===== config.mk =====
export PLATFORM = asap7
export DESIGN_NAME = imem_port_arbiter
export DESIGN_NICKNAME = d
export VERILOG_FILES = /design/src/rtl/imem_port_arbiter.sv
export SDC_FILE = /design/constraint.sdc
export NUM_CORES = 1
export LEC_CHECK = 0
export BUFFER_PORTS_ARGS = -buffer_cell BUFx4_ASAP7_75t_R
export CAP_MARGIN = 20
export CORE_MARGIN = 1.5
export CORE_UTILIZATION = 54
export CORNER = BC
export CTS_CLUSTER_DIAMETER = 15
export DETAILED_ROUTE_END_ITERATION = 10
export PLACE_DENSITY = 0.92
export RECOVER_POWER = 100
export SYNTH_ARGS = -nofsm -noshare
export SYNTH_HDL_FRONTEND = slang
export SYNTH_SLANG_ARGS = --single-unit

===== constraint.sdc =====
# times in ps, capacitances in fF
create_clock -name clk -period 319 [get_ports clk]
set_input_delay 31.9 -clock clk [delete_from_list [all_inputs] [get_ports clk]]
set_output_delay 31.9 -clock clk [all_outputs]
set_load 1 [all_outputs]

===== src/rtl/imem_port_arbiter.sv =====
// Arbitrates the single instruction-memory read port between the I-cache refill
// burst path and CPU data-path loads; atomic bursts, round-robin on ties.
module imem_port_arbiter #(
  parameter int ADDR_WIDTH = 32,
  parameter int DATA_WIDTH = 32,
  parameter int BLOCK_SIZE = 8
) (
  input  logic                  clk,
  input  logic                  rst,
  input  logic                  rf_req,
  input  logic [ADDR_WIDTH-1:0] rf_addr,
  input  logic [3:0]            rf_burst_len,
  output logic                  rf_gnt,
  output logic [DATA_WIDTH-1:0] rf_data,
  output logic                  rf_valid,
  output logic                  rf_last,
  input  logic                  dp_req,
  input  logic [ADDR_WIDTH-1:0] dp_addr,
  output logic                  dp_gnt,
  output logic [DATA_WIDTH-1:0] dp_data,
  output logic                  dp_valid,
  output logic [ADDR_WIDTH-1:0] mem_addr,
  input  logic [DATA_WIDTH-1:0] mem_rdata,
  output logic                  busy,
  output logic [1:0]            dbg_state
);

  typedef enum logic [1:0] {
    S_IDLE   = 2'd0,
    S_REFILL = 2'd1,
    S_DATA   = 2'd2
  } state_e;

  localparam int                  OFF_BITS = $clog2(BLOCK_SIZE * 4);
  localparam logic [ADDR_WIDTH-1:0] BLK_MASK =
    ~((ADDR_WIDTH'(1) << OFF_BITS) - ADDR_WIDTH'(1));
  localparam logic [3:0]          MAX_LEN  = 4'(BLOCK_SIZE - 1);

  state_e                  state_q;
  logic                    last_rf_q;
  logic [3:0]              beat_cnt_q;
  logic [3:0]              len_q;
  logic [ADDR_WIDTH-1:0]   base_q;
  logic [ADDR_WIDTH-1:0]   mem_addr_q;
  logic [DATA_WIDTH-1:0]   rf_data_q;
  logic [DATA_WIDTH-1:0]   dp_data_q;
  logic                    rf_valid_q;
  logic                    rf_last_q;
  logic                    dp_valid_q;

  logic                    sel_rf;
  logic                    sel_dp;
  logic [3:0]              len_d;
  logic [ADDR_WIDTH-1:0]   base_d;
  logic [3:0]              beat_nxt;
  logic [ADDR_WIDTH-1:0]   beat_addr;

  // Handshake: a requester holds req (and its address) until it sees gnt=1;
  // the rising edge with req&&gnt is the acceptance edge, req drops after it.
  // gnt is only ever offered from IDLE, to at most one requester per cycle.
  always_comb begin
    sel_rf    = rf_req && (!dp_req || !last_rf_q);
    sel_dp    = dp_req && (!rf_req || last_rf_q);
    len_d     = (rf_burst_len > MAX_LEN) ? MAX_LEN : rf_burst_len;
    base_d    = rf_addr & BLK_MASK;
    beat_nxt  = beat_cnt_q + 4'd1;
    beat_addr = base_q + ADDR_WIDTH'({beat_nxt, 2'b00});
  end

  assign rf_gnt    = (state_q == S_IDLE) && sel_rf;
  assign dp_gnt    = (state_q == S_IDLE) && sel_dp;
  assign busy      = (state_q != S_IDLE);
  assign dbg_state = state_q;
  assign mem_addr  = mem_addr_q;
  assign rf_data   = rf_data_q;
  assign rf_valid  = rf_valid_q;
  assign rf_last   = rf_last_q;
  assign dp_data   = dp_data_q;
  assign dp_valid  = dp_valid_q;

  always_ff @(posedge clk or negedge rst) begin
    if (!rst) begin
      state_q    <= S_IDLE;
      last_rf_q  <= 1'b0;
      beat_cnt_q <= '0;
      len_q      <= '0;
      base_q     <= '0;
      mem_addr_q <= '0;
      rf_data_q  <= '0;
      dp_data_q  <= '0;
      rf_valid_q <= 1'b0;
      rf_last_q  <= 1'b0;
      dp_valid_q <= 1'b0;
    end else begin
      rf_valid_q <= 1'b0;
      rf_last_q  <= 1'b0;
      dp_valid_q <= 1'b0;
      case (state_q)
        S_IDLE: begin
          if (rf_gnt) begin
            state_q    <= S_REFILL;
            base_q     <= base_d;
            len_q      <= len_d;
            beat_cnt_q <= '0;
            mem_addr_q <= base_d;
            last_rf_q  <= 1'b1;
          end else if (dp_gnt) begin
            state_q    <= S_DATA;
            mem_addr_q <= dp_addr;
            last_rf_q  <= 1'b0;
          end
        end
        S_REFILL: begin
          rf_data_q  <= mem_rdata;
          rf_valid_q <= 1'b1;
          beat_cnt_q <= beat_nxt;
          // The final beat leaves mem_addr on the last word so it never leaves the block.
          if (beat_cnt_q == len_q) begin
            rf_last_q <= 1'b1;
            state_q   <= S_IDLE;
          end else begin
            mem_addr_q <= beat_addr;
          end
        end
        S_DATA: begin
          dp_data_q  <= mem_rdata;
          dp_valid_q <= 1'b1;
          state_q    <= S_IDLE;
        end
        default: state_q <= S_IDLE;
      endcase
    end
  end

endmodule


==> results of run 1 <==
[timing repair]
action                                 in CTS  in global routing
hold buffers                              105                 18
resized for setup                           0                  0
endpoints found under the hold margin     104                 20
setup endpoints to repair                   0                  0
[cell usage in the layout (no fill, tap or decap), drive strengths merged, types with 2 or more instances in the layout]
cell       instances
AO221             14
AO32               6
AO222             13
BUF              359
NOR2              60
AND4               2
OR5                3
TIEHI            136
OR4               15
INV              124
OR2                7
OA211              6
OA22               5
DFFASRHQN        136
AO21             101
NAND2             23
XNOR2             11
OAI22              2
XOR2              11
OAI21              7
CKINVDC            6
AND2              12
AND3              42
AOI21              4
OA21              24
OR3               19
[state kept, by name, indices dropped and copies added (netlist names)]
register and flops:
dbg_state 2, len_q 3, base_q 27, rf_data 32
dp_data 32, mem_addr 32, rf_last 1, beat_cnt_q 4
rf_valid 1, dp_valid 1, last_rf_q 1
[per-layer routing]
layer / track usage [%] / routed length [um] / vias up
M7: 0 / 0 / -
M6: 0 / 1 / 0
M5: 4.843 / 166 / 2
M4: 4.365 / 429 / 188
M3: 26.14 / 1581 / 1007
M2: 25.28 / 824 / 4636
M1: - / - / 3079
[worst register-to-register path, stage by stage, from the launching register on]
cell	delay, ps
DFFASRHQNx1	67
INVx3	13
NAND2x1	9
BUFx3	43
AND2x2	60
AO222x2	45
OR2x2	17
OA22x2	18
[worst paths after layout]
kind,cells after the start,endpoint,slack (ps)
max in group asynchronous,5,rf_data[28],128
hold / removal,3,len_q[0],1
min in group asynchronous,4,rf_data[14],44
setup reg to reg,7,mem_addr[30],41
setup / recovery,7,mem_addr[30],41
hold reg to reg,1,mem_addr[3],40
[cell families (layout without fill, tap and decap cells)]
| family | count (synthesis) | count (layout) | share of synthesized area (%) |
|---|---|---|---|
| AOI/OAI and AO/OA | 187 | 187 | 19.99 |
| and+or+nand+nor | 185 | 185 | 16.72 |
| buffers and inverters | 165 | 489 | 8.778 |
| DFF | 136 | 136 | 50.97 |
| xor gates and xnor gates | 22 | 22 | 3.502 |
| other | 1 | 136 | 0.04324 |
[power breakdown]
group          internal (W)  switching [W]  leakage [nW]
clock              0.000368       0.000322          4.79
combinational       0.00108       0.000856          49.1
sequential          0.00109       0.000273          15.6
total               0.00254        0.00145          69.5
[stage by stage]
step	power, W	instance area (sq um)	hold WS, ps	util, %
6_report	0.003992	143.4	0.9777	77.73
5_1_grt	0.004094	143.4	-1.350	77.73
4_1_cts	0.003951	142.7	0.05636	77.38
3_5_place_dp	0.003234	128.5	39.75	69.69
3_3_place_gp	0.003203	128.5	39.30	69.69
2_1_floorplan	0.002621	107.1	15.00	-
[cell type report]
cell class / instances / area [sq um]
Tie cell: 136 / 5.949
Clock inverter: 13 / 2.741
Clock buffer: 19 / 3.776
Inverter: 117 / 5.147
Multi-Input combinational cell: 394 / 40.44
Sequential cell: 136 / 51.55
Timing Repair Buffer: 340 / 30.84
Tap cell: 100 / 2.916
Fill cell: 669 / 41.07
==> qor.log, run 1 <==
[synthesis] yosys synthesis warning count 1
[critical_path] number of buffers and inverters on the critical path 2
[clock_tree] clock buffer count from CTS 17
[power_and_ir_drop] Static Leak 69.52 nW
[timing] total count of max-transition violations in the final report 0
[layout] filler-free cell count of the finished design 1,255
[clock_tree] clk root buf BUFx4
[global_routing] pin count of the biggest net entering global routing 82
[clock_tree] CTS tree done
[synthesis] cell taking the most area after synthesis DFFASRHQNx1
[synthesis] Synth Area per Inst 0.1453 sq um
[synthesis] post-synth cell types 41
[placed_design] final weighted congestion in routability-driven placement 0.5719
[synthesis] Post-synth top flop DFFASRHQNx1
[critical_path] RR Startpoint dbg_state[0]
[synthesis] sequential fraction of the synthesis area 50.97%
[timing] final setup TNS 0 ps
[critical_path] required time of the critical path 377 ps
[synthesis] dominant cell by count in the synthesized netlist DFFASRHQNx1
[clock_tree] Max clock buf depth 2
[timing] final cycle utilization of the critical path 87.22%
[timing] transition time of the tightest slew-check pin 305.0 ps
[global_routing] global-route wire length before repair 4375 um
[detailed_routing] via density per instance 7.101
[critical_path] delay contributed by the slowest stage of the critical path 67 ps
[detailed_routing] WL final 3003 um
[floorplan] number of placement rows 50
[timing] setup slack after layout 40.77 ps
[floorplan] die span in x 16.69 um
[placed_design] Post-Place Cells 1,100
[critical_path] maximum fanout count along the critical path 45
[detailed_routing] ANT nets after route 0
[placed_design] DP Worst Slack 48.04 ps
[layout] fraction of layout cells with a size suffix above 1 40.35%
[synthesis] count of mapped cells out of synthesis 696
[detailed_routing] initial DRC count 251
[critical_path] CP startpoint dbg_state[0]
[floorplan] Starting Density 54.85%
[power_and_ir_drop] VDD IR-drop max 0.009382 V
[critical_path] crit start category flip-flop
[global_routing] number of global-route vias before repair 8,023
[synthesis] cell types with the largest area share after synthesis DFFASRHQNx1, AO21x1, NOR2x1
[flow_run] max-cap viol count 0
[layout] signed area change from the synthesized netlist to the final layout 41.73%
[synthesis] share of the synthesized area in the top cell type 50.97%
[layout] diode insertion count for antenna repair 0
[synthesis] Cell Area, Synth 101.2 sq um
[critical_path] Worst Path Arrival 336 ps
[critical_path] Cell Chain, Critical Path INVx3 -> NAND2x1 -> BUFx3 -> AND2x2 -> AO222x2 -> OR2x2 -> OA22x2
[synthesis] async set or reset register ratio after synthesis 100.0%
[synthesis] count of state elements after synthesis 136
[critical_path] crit path kind reg2reg
[timing] setup repair after global routing missed its margin false
[timing] final critical-path required period 278.2 ps
[floorplan] number of placed I/O pins 208
[clock_tree] total number of clock tree sinks 136
[critical_path] critical path endpoint category flip-flop
[clock_tree] register clock-pin slew on the reported worst setup and hold paths 13 ps
[detailed_routing] detailed-routing iteration count for the pre-antenna-repair pass 4
[timing] clock tree skew after final layout 6.170 ps
[floorplan] floorplan die area 278.4 sq um
[clock_tree] latest clock arrival within the worst-skew pair 64 ps
[outcome] result of the run finished clean
[power_and_ir_drop] Power per Cell Area 27,850 nW/um^2
[global_routing] total grt overflow 0
[timing] final count of negative-setup-slack endpoints 0
[timing] Final Hold Fails 0
[detailed_routing] Routed WL per cell 2.393 um
[layout] Post-layout nets 1,246
[floorplan] core area 184.4 sq um
[timing] timing-limited maximum frequency 3594 MHz
[detailed_routing] vias post-DR 8,912
[global_routing] overall track demand over capacity in global routing 12.40%
[placed_design] total half-perimeter wirelength after legalization and detailed placement 1881 um
[floorplan] Vert. Die Dim 16.69 um
[synthesis] most used standard cells in the synthesized netlist DFFASRHQNx1, INVx1, AO21x1, NOR2x1
[critical_path] Critical-path top delay cell DFFASRHQNx1
[placed_design] number of buffer cells added on primary ports 202
[timing] worst slew slack as a fraction of its limit 4.699%
[worst_hold_path] worst hold-check path type in2reg
[worst_hold_path] HP Start rf_burst_len[3]
[clock_tree] number of H-tree levels 4
[detailed_routing] DR DRC count 0
[clock_tree] number of buffers inserted to repair setup after CTS 0
[critical_path] top cell family by delay on the critical path simple AND/OR/NAND/NOR gates
Note: power is estimated with default switching activity, not from simulation.
==> run 2, diff against run 1 <==
--- a/config.mk
+++ b/config.mk
@@ -8,11 +8,11 @@
 export BUFFER_PORTS_ARGS = -buffer_cell BUFx4_ASAP7_75t_R
 export CAP_MARGIN = 20
 export CORE_MARGIN = 1.5
-export CORE_UTILIZATION = 54
+export CORE_UTILIZATION = 58
 export CORNER = BC
 export CTS_CLUSTER_DIAMETER = 15
 export DETAILED_ROUTE_END_ITERATION = 10
-export PLACE_DENSITY = 0.92
+export PLACE_DENSITY = 0.95
 export RECOVER_POWER = 100
 export SYNTH_ARGS = -nofsm -noshare
 export SYNTH_HDL_FRONTEND = slang
==> constraint.sdc (replaced) <==
# times in ps, capacitances in fF
create_clock -name clk -period 340 [get_ports clk]
set_input_delay 34 -clock clk [delete_from_list [all_inputs] [get_ports clk]]
set_output_delay 34 -clock clk [all_outputs]
set_load 1 [all_outputs]
==> run 2 against run 1 <==
  * Final area decreased by 4.5%
  * Wire length decreased by 6.5%
  * Combinational power decreased by 8%
  * Sequential share of layout area increased by 1.7 points
  * Critical path type is now reg2out
==> qor.log, run 2 (same netlist as run 1, synthesis figures left out) <==
[global_routing] global-route wire length before repair 4288 um
[clock_tree] number of H-tree levels 4
[timing] clock tree skew after final layout 3.561 ps
[critical_path] crit start category flip-flop
[timing] hold slack final 2.376 ps
[detailed_routing] Routed WL per cell 2.373 um
[detailed_routing] DR DRC count 0
[layout] fraction of layout cells with a size suffix above 1 36.71%
[worst_hold_path] worst hold-check path type in2reg
[critical_path] RR Startpoint dbg_state[0]
[detailed_routing] detailed-routing iteration count for the pre-antenna-repair pass 4
[flow_run] max-cap viol count 0
[global_routing] total grt overflow 0
[layout] signed area change from the synthesized netlist to the final layout 35.28%
[floorplan] floorplan die area 262.6 sq um
[clock_tree] clk root buf BUFx4
[critical_path] depth of the worst register-to-register path 7
[critical_path] crit path kind reg2out
[layout] filler-free cell count of the finished design 1,183
[layout] commonest non-fill, non-tap cells in the layout BUFx4, DFFASRHQNx1, TIEHIx1, INVx1, AO21x1
[detailed_routing] ANT nets after route 0
[detailed_routing] vias post-DR 8,468
[timing] setup repair after global routing missed its margin false
[timing] final critical-path required period 324.7 ps
[global_routing] overall track demand over capacity in global routing 12.87%
[power_and_ir_drop] Power per Cell Area 26,820 nW/um^2
[clock_tree] clock buffer count from CTS 17
[critical_path] Cell Chain, Critical Path AND3x1 -> BUFx2 -> BUFx4
[layout] register cell area after layout 51.55 sq um
[critical_path] delay contributed by the slowest stage of the critical path 78 ps
[layout] FILL cells 585
[critical_path] Worst Path Arrival 291 ps
[floorplan] Vert. Die Dim 16.21 um
[global_routing] number of global-route vias before repair 7,756
[timing] timing-limited maximum frequency 3080 MHz
[timing] total count of max-transition violations in the final report 0
[clock_tree] total number of clock tree sinks 136
[critical_path] critical path endpoint category output pin
[critical_path] worst flop-to-flop path endpoint mem_addr[13]
[outcome] result of the run finished clean
[timing] transition time of the tightest slew-check pin 288.3 ps
[clock_tree] CTS tree done
[clock_tree] latest clock arrival within the worst-skew pair 62 ps
[placed_design] Post-Place Cells 1,094
[worst_hold_path] HP Start mem_rdata[31]
[timing] final setup TNS 0 ps
[placed_design] total half-perimeter wirelength after legalization and detailed placement 1825 um
[global_routing] pin count of the biggest net entering global routing 82
[power_and_ir_drop] VDD IR-drop max 0.007541 V
[critical_path] maximum fanout count along the critical path 20
[power_and_ir_drop] post-layout power 0.003670 W
[floorplan] Starting Density 59.24%
[placed_design] final weighted congestion in routability-driven placement 0.5897
[timing] final cycle utilization of the critical path 95.50%
[layout] diode insertion count for antenna repair 0
[timing] final count of negative-setup-slack endpoints 0
[layout] multi-input gate area in the final layout 40.50 sq um
[detailed_routing] WL final 2807 um
[floorplan] number of placed I/O pins 208
[timing] worst slew slack as a fraction of its limit 9.891%
[clock_tree] Max clock buf depth 2
[timing] Final Hold Fails 0
[critical_path] required time of the critical path 306 ps
[worst_hold_path] end of the worst hold path dp_data[31]
[floorplan] die span in x 16.21 um
[critical_path] Critical-path top delay cell DFFASRHQNx1
[clock_tree] number of resized instances in the post-cts repair step 0
[detailed_routing] initial DRC count 289
[layout] Post-layout nets 1,179
[floorplan] core area 170.8 sq um
[worst_hold_path] Worst Hold Path Cells 3
[detailed_routing] via density per instance 7.158
[placed_design] number of buffer cells added on primary ports 202
[critical_path] R2R setup slack 16 ps
[clock_tree] register clock-pin slew on the reported worst setup and hold paths 13 ps
[layout] leading cell type in the layout, fill and taps excluded BUFx4
[floorplan] number of placement rows 48
[power_and_ir_drop] Static Leak 66.11 nW
run 2: power by group:
part           internal [W]  leakage, nW  switching (W)
Combinational       0.00100         46.1       0.000782
Sequential          0.00103         15.6       0.000261
Clock              0.000333         4.42       0.000267
Total               0.00236         66.1        0.00131
run 2: timing repair:
action,4_1_cts,5_1_grt
hold buffers,57,1
setup buffers,0,0
hold endpoints to repair,80,1
run 2: through the flow:
step | utilization, % | setup slack [ps] | area, sq um
after CTS | 80.47 | 27.03 | 137.4
after global routing | 80.14 | 5.860 | 136.8
after detailed placement | 75.07 | 31.18 | 128.2
after global placement | 75.07 | 33.49 | 128.2
after floorplan | - | 105.7 | 107.1
final | 80.14 | 15.29 | 136.8
run 2: metal layers:
layer / up-vias / track usage [%] / routed length (um)
M7: - / 0 / 0
M6: 0 / 0 / 0
M5: 2 / 5.373 / 187
M4: 165 / 4.360 / 435
M3: 944 / 26.58 / 1393
M2: 4412 / 26.79 / 791
M1: 2945 / - / -
run 2: worst max path at each step:
stage,startpoint,to,slack (ps),cells past startpoint
detailed placement,dbg_state[0],mem_addr[30],31,7
floorplan,base_q[17],mem_addr[24],106,7
CTS,dbg_state[0],mem_addr[30],27,7
finish,dbg_state[1],rf_gnt,15,3
global placement,dbg_state[0],mem_addr[30],33,7
global route,dbg_state[0],mem_addr[13],6,7
run 2: layout make-up:
type                       count  share of cell area [%]
sequential                   136                   37.67
multi-input combinational    394                   29.60
timing repair buffer         273                   18.87
tie                          136                   4.347
inverter                     117                   3.761
clock buffer                  19                   2.759
tap                           96                   2.046
clock inverter                12                  0.9482
run 2: critical path: cells and delay by family, from the launching register on:
kind	cells	cell delay (ps)
buf+inv	2	75
flops	1	78
simple gates	1	71
